===== src/rtl/seg7_scan_ctrl.sv =====
// Time-multiplexed 7-segment scan controller sharing one external BCD decoder.
// Display values load through a valid/ready port and commit only at frame boundaries.
module seg7_scan_ctrl #(
  parameter int NDIG          = 4,
  parameter int PRESCALE      = 50000,
  parameter bit AN_ACTIVE_LOW = 1'b1
) (
  input  logic              clk,
  input  logic              rst_n,
  input  logic              load,
  output logic              load_ready,
  input  logic [4*NDIG-1:0] din,
  input  logic              blank_lz,
  output logic [3:0]        dec_bcd,
  input  logic [6:0]        dec_seg,
  output logic [6:0]        seg,
  output logic [NDIG-1:0]   an,
  output logic              frame_done
);

  localparam int PW = (PRESCALE > 1) ? $clog2(PRESCALE) : 1;
  localparam int IW = (NDIG > 2) ? $clog2(NDIG) : 1;
  localparam logic [PW-1:0] LAST_P = PW'(PRESCALE - 1);
  localparam logic [IW-1:0] LAST_I = IW'(NDIG - 1);
  localparam logic [NDIG-1:0] AN_OFF = AN_ACTIVE_LOW ? {NDIG{1'b1}} : {NDIG{1'b0}};

  typedef enum logic {IDLE, SCAN} state_t;

  state_t            state, state_nx;
  logic [PW-1:0]     presc, presc_nx;
  logic [IW-1:0]     idx, idx_nx;
  logic [4*NDIG-1:0] active, shadow;
  logic              pending;

  logic              transfer, slot_end, frame_end, lit;
  logic [3:0]        cur_digit;
  logic              lz_all, blank;
  logic [NDIG-1:0]   onehot;
  logic [6:0]        seg_nx;
  logic [NDIG-1:0]   an_nx;

  assign transfer  = load && load_ready;
  assign slot_end  = (state == SCAN) && (presc == LAST_P);
  assign frame_end = slot_end && (idx == LAST_I);
  // Next cycle is slot cycle 0 whenever this slot ends, so the output register goes dark.
  assign lit       = (state == SCAN) && !slot_end;

  always_comb begin
    cur_digit = 4'd0;
    onehot    = '0;
    lz_all    = 1'b1;
    for (int i = 0; i < NDIG; i++) begin
      if (idx == IW'(i)) begin
        cur_digit = active[4*i +: 4];
        onehot[i] = 1'b1;
      end
      if ((IW'(i) >= idx) && (active[4*i +: 4] != 4'd0)) lz_all = 1'b0;
    end
  end

  assign dec_bcd = cur_digit;
  assign blank   = (cur_digit > 4'd9) || (blank_lz && (idx != '0) && lz_all);

  always_comb begin
    seg_nx = (lit && !blank) ? dec_seg : 7'd0;
    if (!lit)               an_nx = AN_OFF;
    else if (AN_ACTIVE_LOW) an_nx = ~onehot;
    else                    an_nx = onehot;
  end

  always_comb begin
    state_nx = state;
    presc_nx = presc;
    idx_nx   = idx;
    case (state)
      IDLE: begin
        presc_nx = '0;
        idx_nx   = '0;
        if (transfer) state_nx = SCAN;
      end
      SCAN: begin
        if (slot_end) begin
          presc_nx = '0;
          idx_nx   = (idx == LAST_I) ? '0 : idx + 1'b1;
        end else begin
          presc_nx = presc + 1'b1;
        end
      end
      default: state_nx = IDLE;
    endcase
  end

  always_ff @(posedge clk or negedge rst_n) begin
    if (!rst_n) begin
      state <= IDLE;
      presc <= '0;
      idx   <= '0;
    end else begin
      state <= state_nx;
      presc <= presc_nx;
      idx   <= idx_nx;
    end
  end

  // Commit happens on the wrap edge so the whole new frame uses the new digits;
  // load_ready stays low through the frame_done cycle and reopens after it.
  always_ff @(posedge clk or negedge rst_n) begin
    if (!rst_n) begin
      active     <= '0;
      shadow     <= '0;
      pending    <= 1'b0;
      load_ready <= 1'b1;
    end else if (state == IDLE) begin
      if (transfer) active <= din;
    end else if (transfer) begin
      shadow     <= din;
      pending    <= 1'b1;
      load_ready <= 1'b0;
    end else if (pending) begin
      if (frame_end) begin
        active  <= shadow;
        pending <= 1'b0;
      end
    end else begin
      load_ready <= 1'b1;
    end
  end

  always_ff @(posedge clk or negedge rst_n) begin
    if (!rst_n) begin
      seg        <= 7'd0;
      an         <= AN_OFF;
      frame_done <= 1'b0;
    end else begin
      seg        <= seg_nx;
      an         <= an_nx;
      frame_done <= frame_end;
    end
  end

endmodule


===== config.mk =====
export PLATFORM = asap7
export DESIGN_NAME = seg7_scan_ctrl
export DESIGN_NICKNAME = d
export VERILOG_FILES = /design/src/rtl/seg7_scan_ctrl.sv
export SDC_FILE = /design/constraint.sdc
export NUM_CORES = 1
export LEC_CHECK = 0
export ABC_AREA = 1
export BUFFER_PORTS_ARGS = -buffer_cell BUFx2_ASAP7_75t_R
export CORE_UTILIZATION = 45
export CORNER = WC
export CTS_BUF_LIST = BUFx4_ASAP7_75t_R
export DETAILED_ROUTE_END_ITERATION = 8
export GPL_ROUTABILITY_DRIVEN = 0
export PLACE_DENSITY = 0.65
export SLEW_MARGIN = 20
export SYNTH_ARGS = -nofsm -noshare
export SYNTH_HDL_FRONTEND = slang
export SYNTH_SLANG_ARGS = --single-unit

===== constraint.sdc =====
# times in ps, capacitances in fF
create_clock -name clk -period 590 [get_ports clk]
set_clock_uncertainty 5 [all_clocks]
set_input_delay 29.5 -clock clk [delete_from_list [all_inputs] [get_ports clk]]
set_output_delay 29.5 -clock clk [all_outputs]
set_load 2 [all_outputs]

== Word level (Yosys, flattened, before mapping) ==
Index checks and enable logic that the tools add are counted.

* Register bits: 65
* Input bits: 27
* Output and inout bits: 17
* Word-level logic and storage cells: 81

* Add/subtract/negate cells: 2
* Magnitude comparators: 4
* Equal/unequal tests: 7
* Multiplexer cells: 31
* Bitwise gates (word level): 2
* Reductions and logical operators: 25

{| class="wikitable"
|+ Operator list
! cell !! number
|-
| two-way mux 16 bit || 6
|-
| case mux 16 bit (2 select lines) || 1
|-
| two-way mux 4 bit || 5
|-
| adder 16 x 1 -> 16 bit, second input constant || 1
|-
| equality test 16 bit, second input constant || 1
|-
| nonzero test 4 bit || 4
|-
| two-way mux 1 bit || 15
|-
| logical AND 1 bit || 10
|-
| nonzero test 2 bit || 4
|-
| two-way mux 7 bit || 1
|-
| equality test 2 bit, second input constant || 2
|-
| greater-or-equal comparator 1 x 2 -> 1 bit, first input constant || 2
|-
| greater-than comparator 4 bit, second input constant || 1
|-
| two-way mux 2 bit || 2
|-
| != test 2 x 1 -> 1 bit, second input constant || 2
|-
| NOT 4 bit || 1
|-
| case mux 2 bit (2 select lines) || 1
|-
| AND reduction 2 bit || 2
|-
| AND reduction 4 bit || 1
|-
| adder 2 x 1 -> 2 bit, second input constant || 1
|-
| equality test 2 x 1 -> 1 bit, second input constant || 1
|-
| greater-or-equal comparator 2 bit, first input constant || 1
|-
| logical NOT 1 bit || 2
|-
| logical NOT 2 bit || 1
|-
| other kinds (3) || 3
|}

== Longest topological paths before layout ==
Gate-level depths: netlist (run 1).

* Depth in word-level cells: 11
* Depth in mapped cells: 9

== Worst setup path before layout (run 1) ==
OpenSTA, ideal clock, no wires.

* Kind: register to register
* Start point: reg presc[11]
* End point: reg active[6]
* Setup time: 35.4 ps
* Data arrival time: 404.4 ps
* Data required time: 549.6 ps
* Slack: 145.1 ps
* Stages on the path, launching flop included: 9
* Buffers on the path: 1
* Period minus slack after synthesis: 444.9 ps
* Cell sequence: DFFASRHQNx1 NAND2x1 NOR2x1 NAND3x2 NOR3x2 AOI21x1 BUFx12f NAND2x2 NAND2x2

* Word-level cells in the longest chain between the ends: 5

{| class="wikitable"
|+ RTL lines
! element !! line !! source
|-
| from (decl) || 30 || <nowiki>logic [PW-1:0] presc, presc_nx;</nowiki>
|-
| from (signal assigned) || 100 || <nowiki>presc <= presc_nx;</nowiki>
|-
| equality test 16 bit || 43 || <nowiki>assign slot_end = (state == SCAN) && (presc == LAST_P);</nowiki>
|-
| logical AND 1 bit || 43 ||
|-
| logical AND 1 bit || 44 || <nowiki>assign frame_end = slot_end && (idx == LAST_I);</nowiki>
|-
| via frame_end || 35 || <nowiki>logic transfer, slot_end, frame_end, lit;</nowiki>
|-
| nonzero test 2 bit (no line) || -- ||
|-
| AND reduction 4 bit (no line) || -- ||
|-
| to (signal assigned) || 114 || <nowiki>if (transfer) active <= din;</nowiki>
|-
| to (signal assigned) || 121 || <nowiki>active <= shadow;</nowiki>
|-
| to (decl) || 32 || <nowiki>logic [4*NDIG-1:0] active, shadow;</nowiki>
|}

The timed path passes the listed nets, and every way through them passes these cells.
A chain may end at the register's enable or synchronous reset.

== Worst setup path after layout (run 1) ==
* Start point: reg idx[1]
* End point: out dec_bcd[3]

* Word-level cells in the longest chain between the ends: 5
* Elaborated cells between the ends (all ways): 8

{| class="wikitable"
|+ RTL lines
! element !! line !! source
|-
| from (decl) || 31 || <nowiki>logic [IW-1:0] idx, idx_nx;</nowiki>
|-
| from (signal assigned) || 101 || <nowiki>idx <= idx_nx;</nowiki>
|-
| logical NOT 2 bit || 53 || <nowiki>if (idx == IW'(i)) begin</nowiki>
|-
| two-way mux 4 bit (3 in a row) || 53 ||
|-
| two-way mux 4 bit (*) || 53 ||
|-
| to (decl) || 14 || <nowiki>output logic [3:0] dec_bcd,</nowiki>
|}

Every way passes the cells marked *; elsewhere a longest branch is shown, timed or not.

==> summary.md, run 1 <==
| Metric | Value |
|---|---|
| Unique masters post-synth | `31` |
| N_diodes | `0` |
| M3 wire len | `437 microns` |
| Ratio of final minimum period to clock period | `84.4%` |
| Final setup fails | `0` |
| Drt first pass iters | `3` |
| CP cell instances | `INVx1, NOR2x1, NAND2x1, AND4x1, INVx1, BUFx2` |
| Yosys Warn Count | `1` |
| TritonCTS clock tree | `built` |
| Delay-heaviest family, CP | `flip-flops` |
| Num ports | `44` |
| Core Footprint | `118 sq um` |
| Via/cell ratio | `5.60` |
| Worst slack at placement | `106 ps` |
| Register area share after synthesis | `45.6%` |
| Design area | `66.4 sq um` |
| Fin. max-slew vios | `0` |
| Leakage Power | `705 nW` |
| Final hold violations | `0` |
| # hold bufs at CTS | `53` |
| Async SR Flop Fraction | `100%` |
| Num CTS Buffers | `9` |
| Mapped Cells | `382` |
| RSZ-0062 raised after global routing | `no` |
| Setup crit start | `idx[1]` |
| Via count | `3518` |
| Cell Area, Placed | `61.1 sq um` |
| Total Power | `142 uW` |
| Reg2reg setup slack | `99 ps` |
| Starting Density | `45.9%` |
| DRT M2 WL | `376 microns` |
| Cells on worst reg2reg path | `7` |
| Worst slew margin | `32.7%` |
| H-tree Lvls | `3` |
| Worst reg2reg path endpoint | `seg[5]` |
| Post-synthesis register bit count | `65` |
| Crit-path max FO | `8` |
| Post-route ant nets | `0` |
| Setup TNS Final | `0 ps` |
| Synth Cell Area | `54.1 sq um` |
| Wire length on M4 | `68 microns` |
| Post-Route WL | `908 microns` |
| Area share of the largest cell type after synthesis | `45.6%` |
| Max Clk Rate | `2010 MHz` |
| Post-CTS setup buffer count | `0` |
| WP data arrival | `463 ps` |
| Gr ovfl total | `0` |
| Worst hold path class | `in -> reg` |
| Average cell area after synthesis | `0.142 sq um` |
| Worst Setup Start Kind | `flip-flop` |
| First-pass GRT wire length | `1560 microns` |
| Synth area leaders | `DFFASRHQNx1 46%, NOR2x1 8.4%, AO21x1 7.0%` |
| Row count | `40` |
| 1st-iter DRT viols | `75` |
| Crit-path most repeated cell | `INVx1` |
| CP Buf/Inv Count | `3` |
| CP max-delay cell | `DFFASRHQNx1` |
| Fillers | `672` |
| Vias in the first global route | `3446` |
| Post-layout minimum cycle time | `498 ps` |
| R2R Path Start | `presc[11]` |
| IO buf count | `43` |
| # Max-Cap Violations | `0` |
| Root buffer cell | `BUFx4` |
| Ratio of cells with drive above 1 in the final layout | `29.9%` |
| Final setup margin | `92.3 ps` |
| Commonest non-fill, non-tap cell in the layout | `BUFx2` |
| Mean routed wirelength per cell | `1.45 microns` |
| Syn-to-layout area delta | `22.8%` |
| DP HPWL | `649 microns` |
| # nets final | `571` |
| Largest net degree at the start of global routing | `39` |
| Worst Path Required | `556 ps` |
| Chip width | `13.0 microns` |
| Slew @ Worst Pin | `215 ps` |
| Clock slew at reported path FFs | `32 ps` |
| Die height | `13.0 microns` |
| Residual DRC | `0` |
| Tot GR Track Use | `7.17%` |
| Clock latency on the worst-skew pair | `89 ps` |
| Outcome | `finished, final reports clean` |
| Power Density | `2140 nW/um^2` |
| Most frequent cells in the layout | `99 x BUFx2, 65 x DFFASRHQNx1, 65 x TIEHIx1, 55 x INVx1, 52 x NOR2x1` |
| Setup crit end | `dec_bcd[3]` |
| Crit end category | `output pin` |
| VDD IR max | `1.27 mV` |
| Main synth FF type | `DFFASRHQNx1` |
| Clock Path Buffers | `2` |
| Cell taking the most area after synthesis | `DFFASRHQNx1` |
| CTS sink count | `65` |
| Critical path class | `reg -> out` |
| CP max stage delay | `141 ps` |
| Die footprint | `168 sq um` |
| CP Depth | `6` |
[Yosys cell counts (2+ instances only)]
master,instances
OAI21x1,22
NAND3x1,3
NOR2x1,52
BUFx12f,2
NAND2x2,21
NOR3x1,9
NOR2x2,4
BUFx3,3
AND4x1,2
OR3x1,6
NAND2x1,40
AND3x1,16
AND2x2,10
BUFx2,8
INVx2,2
AOI21x1,4
OA21x2,4
INVx1,55
DFFASRHQNx1,65
AO21x1,43
[state kept, by name, indices dropped and copies added, names as in the netlist]
signal	cells
active	16
an	4
frame_done	1
idx	2
load_ready	1
pending	1
presc	16
seg	7
shadow	16
state	1
[cells by family (layout without fill, tap and decap cells)]
group,after synthesis,count (layout),share of synthesized area [%]
other,1,65,0.0809
DFF,65,65,45.6
AOI/OAI and AO/OA,75,75,13.9
and+or+nand+nor,166,166,32.1
buffers and inverters,75,177,8.44
[layout make-up]
| class | count | area [sq um] | area share [%] |
|---|---|---|---|
| Tap cell | 80 | 2.33 | 3.51 |
| Timing Repair Buffer | 103 | 7.63 | 11.5 |
| Tie cell | 65 | 2.84 | 4.28 |
| Clock buffer | 11 | 1.12 | 1.69 |
| Multi-Input combinational cell | 241 | 24.8 | 37.4 |
| Sequential cell | 65 | 24.6 | 37.1 |
| Clock inverter | 4 | 0.248 | 0.373 |
| Inverter | 59 | 2.76 | 4.15 |
[metal layers]
metal | track usage, % | vias up | share of wire (%)
M1 | - | 1448 | -
M2 | 16.9 | 1900 | 41
M3 | 13.9 | 139 | 48
M4 | 1.94 | 31 | 7.5
M5 | 2.67 | 0 | 2.8
M6 | 0 | 0 | 0
M7 | 0 | - | 0
[metrics by stage]
step                utilization (%)  cells  hold slack, ps
finish                         56.4    628            13.8
global route                   56.4    628            9.54
CTS                            56.4    628            11.5
detailed placement             51.9    560            63.0
global placement               51.9    560            63.1
floorplan                         -    446           -18.3
[worst min-delay path, stage by stage]
cell and delay (ps):
BUFx2 23, BUFx2 27, AO21x1 31, OAI21x1 12
NAND2x1 12
[power breakdown]
group / leakage, nW / internal, mW / total, mW / switching, mW
Combinational: 540 / 0.00643 / 0.0145 / 0.00757
Sequential: 144 / 0.0653 / 0.0654 / 0
Clock: 21.3 / 0.0277 / 0.0621 / 0.0344
[how the worst min path moves through the flow]
stage / from / slack (ps) / end / cells past startpoint
2_1_floorplan: rst_n / -18 / an[0] / 0
3_5_place_dp: din[1] / 63 / shadow[1] / 2
4_1_cts: din[9] / 11 / active[9] / 5
6_report: din[4] / 14 / active[4] / 5
5_1_grt: din[4] / 10 / active[4] / 5
3_3_place_gp: din[12] / 63 / shadow[12] / 2
Note: power is estimated with default switching activity, not from simulation.
==> run 2, diff against run 1 <==
--- a/config.mk
+++ b/config.mk
@@ -12,7 +12,7 @@
 export CTS_BUF_LIST = BUFx4_ASAP7_75t_R
 export DETAILED_ROUTE_END_ITERATION = 8
 export GPL_ROUTABILITY_DRIVEN = 0
-export PLACE_DENSITY = 0.65
+export PLACE_DENSITY = 0.68
 export SLEW_MARGIN = 20
 export SYNTH_ARGS = -nofsm -noshare
 export SYNTH_HDL_FRONTEND = slang
==> constraint.sdc (replaced) <==
# times in ps, capacitances in fF
create_clock -name clk -period 435 [get_ports clk]
set_clock_uncertainty 5 [all_clocks]
set_input_delay 21.75 -clock clk [delete_from_list [all_inputs] [get_ports clk]]
set_output_delay 21.75 -clock clk [all_outputs]
set_load 2 [all_outputs]
==> run 2 against run 1 <==
Sequential share of layout area fell by 1.4 points; die area is the same; cell count rose by 4.1%; combinational power increased by 39%; critical path depth did not move; global-route usage down 0.078 points; clock power up 41%; wire length increased by 0.33%; critical endpoint unchanged; largest cell class unchanged.
==> summary.md, run 2 (synthesis results as in run 1) <==
| Metric | Value |
|---|---|
| Outcome | `finished, final reports clean (unchanged)` |
| CTS sink count | `65 (unchanged)` |
| Die footprint | `168 sq um (unchanged)` |
| Core Footprint | `118 sq um (unchanged)` |
| # nets final | `596 (was 571)` |
| IO buf count | `43 (unchanged)` |
| Ratio of final minimum period to clock period | `97.3%` |
| Post-route ant nets | `0 (unchanged)` |
| Post-layout minimum cycle time | `423 ps` |
| Gr ovfl total | `0 (unchanged)` |
| H-tree Lvls | `3 (unchanged)` |
| Sw Share | `32.2% (was 29.5%)` |
| Worst hold path class | `in -> reg (unchanged)` |
| Reg2reg setup slack | `18 ps (was 99 ps)` |
| Part of the power in the clock network | `44.6% (was 43.7%)` |
| Drt first pass iters | `3 (unchanged)` |
| Int Pwr | `132 uW (was 99.4 uW)` |
| Via count | `3675 (was 3518)` |
| Commonest non-fill, non-tap cell in the layout | `BUFx2 (unchanged)` |
| Critical path class | `reg -> out (unchanged)` |
| First-pass GRT wire length | `1550 microns (was 1560 microns)` |
| Crit end category | `output pin (unchanged)` |
| Final hold violations | `0 (unchanged)` |
| Num ports | `44 (unchanged)` |
| Residual DRC | `0 (unchanged)` |
| Storage cell area | `24.6 sq um (unchanged)` |
| Worst slew margin | `53.9% (was 32.7%)` |
| Setup TNS Final | `0 ps (unchanged)` |
| # Max-Cap Violations | `0 (unchanged)` |
| Fin. max-slew vios | `0 (unchanged)` |
| Reg power frac | `45.1% (was 46.0%)` |
| DP HPWL | `658 microns (was 649 microns)` |
| RSZ-0062 raised after global routing | `yes (was no)` |
| Psw | `63.2 uW (was 41.9 uW)` |
| VDD IR max | `1.72 mV (was 1.27 mV)` |
| Clock Path Buffers | `2 (unchanged)` |
| Mean routed wirelength per cell | `1.39 microns (was 1.45 microns)` |
| Tot GR Track Use | `7.09% (was 7.17%)` |
| Multi-input gate area | `25.1 sq um (was 24.8 sq um)` |
| WP data arrival | `397 ps (was 463 ps)` |
| Die height | `13.0 microns (unchanged)` |
| Clock slew at reported path FFs | `36 ps (was 32 ps)` |
| Num CTS Buffers | `9 (unchanged)` |
| Largest net degree at the start of global routing | `41 (was 39)` |
| Final Util | `58.6% (was 56.4%)` |
| Leakage Power | `776 nW (was 705 nW)` |
| Post-Route WL | `911 microns (was 908 microns)` |
| Power Density | `2840 nW/um^2 (was 2140 nW/um^2)` |
| Vias in the first global route | `3507 (was 3446)` |
| Ratio of cells with drive above 1 in the final layout | `33.4% (was 29.9%)` |
| Syn-to-layout area delta | `27.5% (was 22.8%)` |
| Final setup fails | `0 (unchanged)` |
| Root buffer cell | `BUFx4 (unchanged)` |
| Fillers | `620 (was 672)` |
| Combinational power share | `10.3% (was 10.2%)` |
| Slew @ Worst Pin | `148 ps (was 215 ps)` |
| Via/cell ratio | `5.62 (was 5.60)` |
| Row count | `40 (unchanged)` |
| Crit-path max FO | `6 (was 8)` |
| TritonCTS clock tree | `built (unchanged)` |
| N_diodes | `0 (unchanged)` |
| Worst Setup Start Kind | `flip-flop (unchanged)` |
| Most frequent cells in the layout | `114 x BUFx2, 65 x DFFASRHQNx1, 65 x TIEHIx1, 55 x INVx1, 51 x NOR2x1 (was 99 x BUFx2, 65 x DFFASRHQNx1, 65 x TIEHIx1, 55 x INVx1, 52 x NOR2x1)` |
| 1st-iter DRT viols | `72 (was 75)` |
| Clock latency on the worst-skew pair | `91 ps (was 89 ps)` |
| Worst Path Required | `408 ps (was 556 ps)` |
| Starting Density | `45.9% (unchanged)` |
| Max Clk Rate | `2360 MHz` |
| Total Power | `196 uW (was 142 uW)` |
| Largest regs | `active x16, presc x16, shadow x16 (unchanged)` |
| Chip width | `13.0 microns (unchanged)` |
==> run 2: cell count changes in the layout (fill, tap and decap cells not counted), sizes merged <==
cell | previous run | this run
INV | 63 | 66
BUF | 114 | 137
==> run 2: power groups by stage <==
| stage | registers [mW] | logic [mW] | clock network, mW |
|---|---|---|---|
| 4_1_cts | 0.0885 | 0.0196 | 0.0894 |
| 3_5_place_dp | 0.0912 | 0.0132 | 0 |
| 3_3_place_gp | 0.0912 | 0.0131 | 0 |
| 5_1_grt | 0.0884 | 0.0216 | 0.0937 |
| 6_report | 0.0885 | 0.0202 | 0.0875 |
| 2_1_floorplan | 0.0912 | 0.00619 | 0 |
==> run 2: repair_timing <==
action / in CTS / in global routing
setup buffers: 2 / 3
endpoints found under the hold margin: 84 / 5
hold buffers: 53 / 4
setup endpoints to repair: 4 / 11
pin swaps: 0 / 5
==> run 2: path summary, 6_finish.rpt <==
path | startpoint | to | cells past startpoint
setup / recovery | idx[1] | dec_bcd[3] | 6
hold / removal | din[0] | active[0] | 5
setup reg to reg | presc[6] | active[11] | 9
hold reg to reg | pending | pending | 1
max in group asynchronous | rst_n | an[0] | 5
min in group asynchronous | rst_n | shadow[0] | 5
==> run 2: cell type report <==
type / instances / area share (%)
Clock buffer: 9 / 1.33
Timing Repair Buffer: 128 / 14.3
Multi-Input combinational cell: 241 / 36.4
Clock inverter: 7 / 0.803
Tap cell: 80 / 3.38
Inverter: 59 / 3.99
Tie cell: 65 / 4.12
Sequential cell: 65 / 35.7
==> run 2: per-stage QoR <==
step                cell area, sq um  worst slack (ps)  hold WS, ps  instances
floorplan                       56.9             -9.88        -26.1        446
global placement                62.5              21.3         55.4        576
detailed placement              62.5              16.2         55.3        576
CTS                             68.2             0.621        0.514        647
global route                    69.0             -4.90       0.0749        654
finish                          69.0              11.7         3.93        654
==> run 2: worst max-delay path: stages, from the launching register on <==
cell	delay, ps
DFFASRHQNx1	92
BUFx3	42
NOR2x2	37
NAND2x1	25
AND4x1	57
INVx1	20
BUFx3	32
==> run 2: layer usage <==
metal | GRT usage (%) | up-vias | part of all wire (%) | wire length [microns]
M7 | 0 | - | 0 | 0
M1 | - | 1498 | - | -
M4 | 2.39 | 27 | 8.1 | 74
M2 | 16.5 | 1999 | 40 | 361
M6 | 0 | 0 | 0 | 0
M3 | 13.9 | 151 | 49 | 450
M5 | 2.17 | 0 | 2.6 | 24
==> run 3, diff against run 2 <==
--- a/config.mk
+++ b/config.mk
@@ -5,14 +5,13 @@
 export SDC_FILE = /design/constraint.sdc
 export NUM_CORES = 1
 export LEC_CHECK = 0
-export ABC_AREA = 1
 export BUFFER_PORTS_ARGS = -buffer_cell BUFx2_ASAP7_75t_R
-export CORE_UTILIZATION = 45
+export CORE_UTILIZATION = 50
 export CORNER = WC
 export CTS_BUF_LIST = BUFx4_ASAP7_75t_R
 export DETAILED_ROUTE_END_ITERATION = 8
 export GPL_ROUTABILITY_DRIVEN = 0
-export PLACE_DENSITY = 0.68
+export PLACE_DENSITY = 0.74
 export SLEW_MARGIN = 20
 export SYNTH_ARGS = -nofsm -noshare
 export SYNTH_HDL_FRONTEND = slang
==> run 3 against run 2 <==
The run now ends with negative setup slack unresolved; sequential power decreased by 0.6%; area after synthesis decreased by 7.9%; sequential share of layout area increased by 2.7 points; global-route usage increased by 1.3 points; via count increased by 2.7%; largest cell class is now registers; worst setup slack got worse by 32 ps.
==> summary.md, run 3 <==
| Metric | Value |
|---|---|
| Num CTS Buffers | `9 (unchanged)` |
| Post-route ant nets | `0 (unchanged)` |
| H-tree Lvls | `3 (unchanged)` |
| Psw | `53.6 uW (was 63.2 uW)` |
| Power Density | `2860 nW/um^2 (was 2840 nW/um^2)` |
| CP max stage delay | `98 ps (was 92 ps)` |
| Main synth FF type | `DFFASRHQNx1 (unchanged)` |
| Core Footprint | `96.6 sq um (was 118 sq um)` |
| Cells on worst reg2reg path | `6 (was 9)` |
| Crit-path most repeated cell | `OR4x1 (was BUFx3)` |
| # nets final | `558 (was 596)` |
| Worst reg2reg path endpoint | `presc[14] (was active[11])` |
| Failing checks | `negative setup slack` |
| Area share of the largest cell type after synthesis | `49.4% (was 45.6%)` |
| Int Pwr | `129 uW (was 132 uW)` |
| Largest regs | `active x16, presc x16, shadow x16 (unchanged)` |
| Clock latency on the worst-skew pair | `89 ps (was 91 ps)` |
| Commonest non-fill, non-tap cell in the layout | `BUFx2 (unchanged)` |
| Row count | `36 (was 40)` |
| Yosys Warn Count | `1 (unchanged)` |
| Post-synthesis register bit count | `65 (unchanged)` |
| CP Buf/Inv Count | `1 (was 3)` |
| Cell taking the most area after synthesis | `DFFASRHQNx1 (unchanged)` |
| Clock Path Buffers | `2 (unchanged)` |
| Setup TNS Final | `-297 ps (was 0 ps)` |
| Mean routed wirelength per cell | `1.60 microns (was 1.39 microns)` |
| CP cell instances | `BUFx3, OR5x2, OR4x1, OR4x1, XOR2x2, AND2x2 (was BUFx3, NOR2x2, NAND2x1, AND4x1, INVx1, BUFx3)` |
| CTS sink count | `65 (unchanged)` |
| Hold_sp | `dec_seg[5] (was din[0])` |
| Largest net degree at the start of global routing | `33 (was 41)` |
| R2R Path Start | `presc[0] (was presc[6])` |
| Num ports | `44 (unchanged)` |
| Ratio of final minimum period to clock period | `105% (was 97.3%)` |
| Max Clk Rate | `2190 MHz (was 2360 MHz)` |
| Most common library cells after synthesis | `65 x DFFASRHQNx1, 49 x INVx1, 37 x AO21x1, 30 x OR3x1, 28 x AND3x1 (was 65 x DFFASRHQNx1, 55 x INVx1, 52 x NOR2x1, 43 x AO21x1, 40 x NAND2x1)` |
| Sw Share | `29.2% (was 32.2%)` |
| TritonCTS clock tree | `built (unchanged)` |
| Starting Density | `51.6% (was 45.9%)` |
| Post-layout minimum cycle time | `456 ps (was 423 ps)` |
| Gr ovfl total | `0 (unchanged)` |
| Via count | `3776 (was 3675)` |
| Register area share after synthesis | `49.4% (was 45.6%)` |
| Most frequent cells in the layout | `129 x BUFx2, 65 x DFFASRHQNx1, 65 x TIEHIx1, 49 x INVx1, 37 x AO21x1 (was 114 x BUFx2, 65 x DFFASRHQNx1, 65 x TIEHIx1, 55 x INVx1, 51 x NOR2x1)` |
| CP max-delay cell | `DFFASRHQNx1 (unchanged)` |
| Final hold violations | `0 (unchanged)` |
| WHS Path Cells | `4 (was 5)` |
| Unique masters post-synth | `30 (was 31)` |
| N_diodes | `0 (unchanged)` |
| Final Util | `66.4% (was 58.6%)` |
| Worst slew margin | `31.4% (was 53.9%)` |
| Root buffer cell | `BUFx4 (unchanged)` |
| Vias in the first global route | `3625 (was 3507)` |
| Fin. max-slew vios | `0 (unchanged)` |
| Tot GR Track Use | `8.39% (was 7.09%)` |
| Die footprint | `144 sq um (was 168 sq um)` |
| Chip width | `12.0 microns (was 13.0 microns)` |
| Worst Setup Start Kind | `flip-flop (unchanged)` |
| Reg power frac | `47.9% (was 45.1%)` |
| Clock slew at reported path FFs | `29 ps (was 36 ps)` |
| Crit-path max FO | `3 (was 6)` |
| Reg2reg setup slack | `-21 ps (was 18 ps)` |
| Critical path class | `reg -> reg (was reg -> out)` |
| Total Power | `184 uW (was 196 uW)` |
| Delay-heaviest family, CP | `simple AND/OR/NAND/NOR gates (unchanged)` |
| Fillers | `520 (was 620)` |
| Post-Route WL | `967 microns (was 911 microns)` |
| First-pass GRT wire length | `1610 microns (was 1550 microns)` |
| Drt first pass iters | `3 (unchanged)` |
| Worst hold path class | `in -> reg (unchanged)` |
| Ratio of cells with drive above 1 in the final layout | `38.3% (was 33.4%)` |
| WP data arrival | `511 ps (was 397 ps)` |
| VDD IR max | `1.20 mV (was 1.72 mV)` |
| Slew @ Worst Pin | `219 ps (was 148 ps)` |
| Async SR Flop Fraction | `100% (unchanged)` |
| Most numerous cell in the Yosys netlist | `DFFASRHQNx1 (unchanged)` |
| Die height | `12.0 microns (was 13.0 microns)` |
| Mapped Cells | `344 (was 382)` |
| Final setup margin | `-20.7 ps (was 11.7 ps)` |
| Final setup fails | `23 (was 0)` |
| Part of the power in the clock network | `42.5% (was 44.6%)` |
| Average cell area after synthesis | `0.145 sq um (was 0.142 sq um)` |
| RSZ-0062 raised after global routing | `yes (unchanged)` |
| Synth Cell Area | `49.8 sq um (was 54.1 sq um)` |
| Leakage Power | `717 nW (was 776 nW)` |
| DP HPWL | `668 microns (was 658 microns)` |
| Hold Path Sink | `seg[5] (was active[0])` |
| IO buf count | `43 (unchanged)` |
| # Max-Cap Violations | `0 (unchanged)` |
| Via/cell ratio | `6.24 (was 5.62)` |
| Syn-to-layout area delta | `28.7% (was 27.5%)` |
| 1st-iter DRT viols | `110 (was 72)` |
| Residual DRC | `0 (unchanged)` |
| Worst Path Required | `490 ps (was 408 ps)` |
| Outcome | `complete, but fails checks (was finished, final reports clean)` |
| Combinational power share | `9.6% (was 10.3%)` |
| Synth area leaders | `DFFASRHQNx1 49%, AO21x1 6.5%, OR3x1 5.3% (was DFFASRHQNx1 46%, NOR2x1 8.4%, AO21x1 7.0%)` |
| Crit end category | `flip-flop (was output pin)` |
## run 3: cell count changes after synthesis, sizes merged, moves of 12 or more
| cell | previous run | this run |
|---|---|---|
| NOR2 | 56 | 20 |
| BUF | 16 | 31 |
| OR3 | 6 | 30 |
| OA211 | 0 | 15 |
| OAI21 | 22 | 8 |
| AND3 | 16 | 28 |
| NAND2 | 61 | 15 |
## run 3: layout make-up
class / count / area [sq um] / share of cell area (%)
clock buffers: 10 / 1.02 / 1.59
clock inverters: 3 / 0.175 / 0.273
inverters: 49 / 2.14 / 3.34
multi-input cells: 199 / 20.4 / 31.8
flip-flops and latches: 65 / 24.6 / 38.4
well taps: 72 / 2.10 / 3.27
tie cells: 65 / 2.84 / 4.43
repair buffers: 142 / 10.8 / 16.9
## run 3: cells by family (layout without fill, tap and decap cells)
kind of cell	after synthesis	in the layout	synth area share (%)
AOI/OAI and AO/OA	74	74	16.0
xor gates and xnor gates	4	4	1.29
buffers and inverters	80	204	10.9
DFF	65	65	49.4
other	1	65	0.0878
and+or+nand+nor	120	121	22.3
## run 3: worst max-delay path by stage
stage,startpoint,to,slack [ps],cells after the start
2_1_floorplan,presc[0],active[10],-76,8
3_3_place_gp,presc[1],active[15],-28,6
3_5_place_dp,presc[2],active[13],-33,6
4_1_cts,presc[0],presc[14],-20,6
5_1_grt,presc[0],presc[14],-29,6
6_report,presc[0],presc[14],-21,6
## run 3: stage by stage
stage / hold WS, ps / instance area [sq um] / worst slack [ps] / std cells
after global placement: 43.9 / 57.9 / -27.6 / 532
after detailed placement: 44.1 / 57.9 / -32.9 / 532
final: 3.46 / 64.1 / -20.7 / 605
after CTS: 0.786 / 64.0 / -19.8 / 605
after floorplan: -26.1 / 52.8 / -75.9 / 408
after global routing: 0.340 / 64.1 / -28.7 / 605
## run 3: per-layer routing
metal,up-vias,GRT usage [%],wire length [microns],share of wire [%]
M1,1463,-,-,-
M2,2039,18.0,335,35
M3,233,17.6,498,51
M4,41,2.01,92,9.5
M5,0,3.34,41,4.2
M6,0,0,0,0
M7,-,0,0,0
## run 3: power by group through the flow
| stage | clock network, mW | registers [mW] | logic, mW |
|---|---|---|---|
| floorplan | 0 | 0.0905 | 0.00390 |
| global placement | 0 | 0.0905 | 0.0107 |
| detailed placement | 0 | 0.0905 | 0.0107 |
| CTS | 0.0786 | 0.0880 | 0.0173 |
| global route | 0.0827 | 0.0879 | 0.0188 |
| finish | 0.0780 | 0.0880 | 0.0176 |
## run 3: timing repair
action / 4_1_cts / 5_1_grt
gates cloned: 1 / 0
pin swaps: 9 / 4
hold buffers: 56 / 0
setup buffers: 3 / 0
endpoints found under the setup margin: 23 / 36
gates resized for setup: 8 / 4
hold endpoints to repair: 67 / 0
## run 3: worst min-delay path: stages
cell and delay (ps):
BUFx2 23, BUFx2 27, BUFx2 26, AND3x1 22
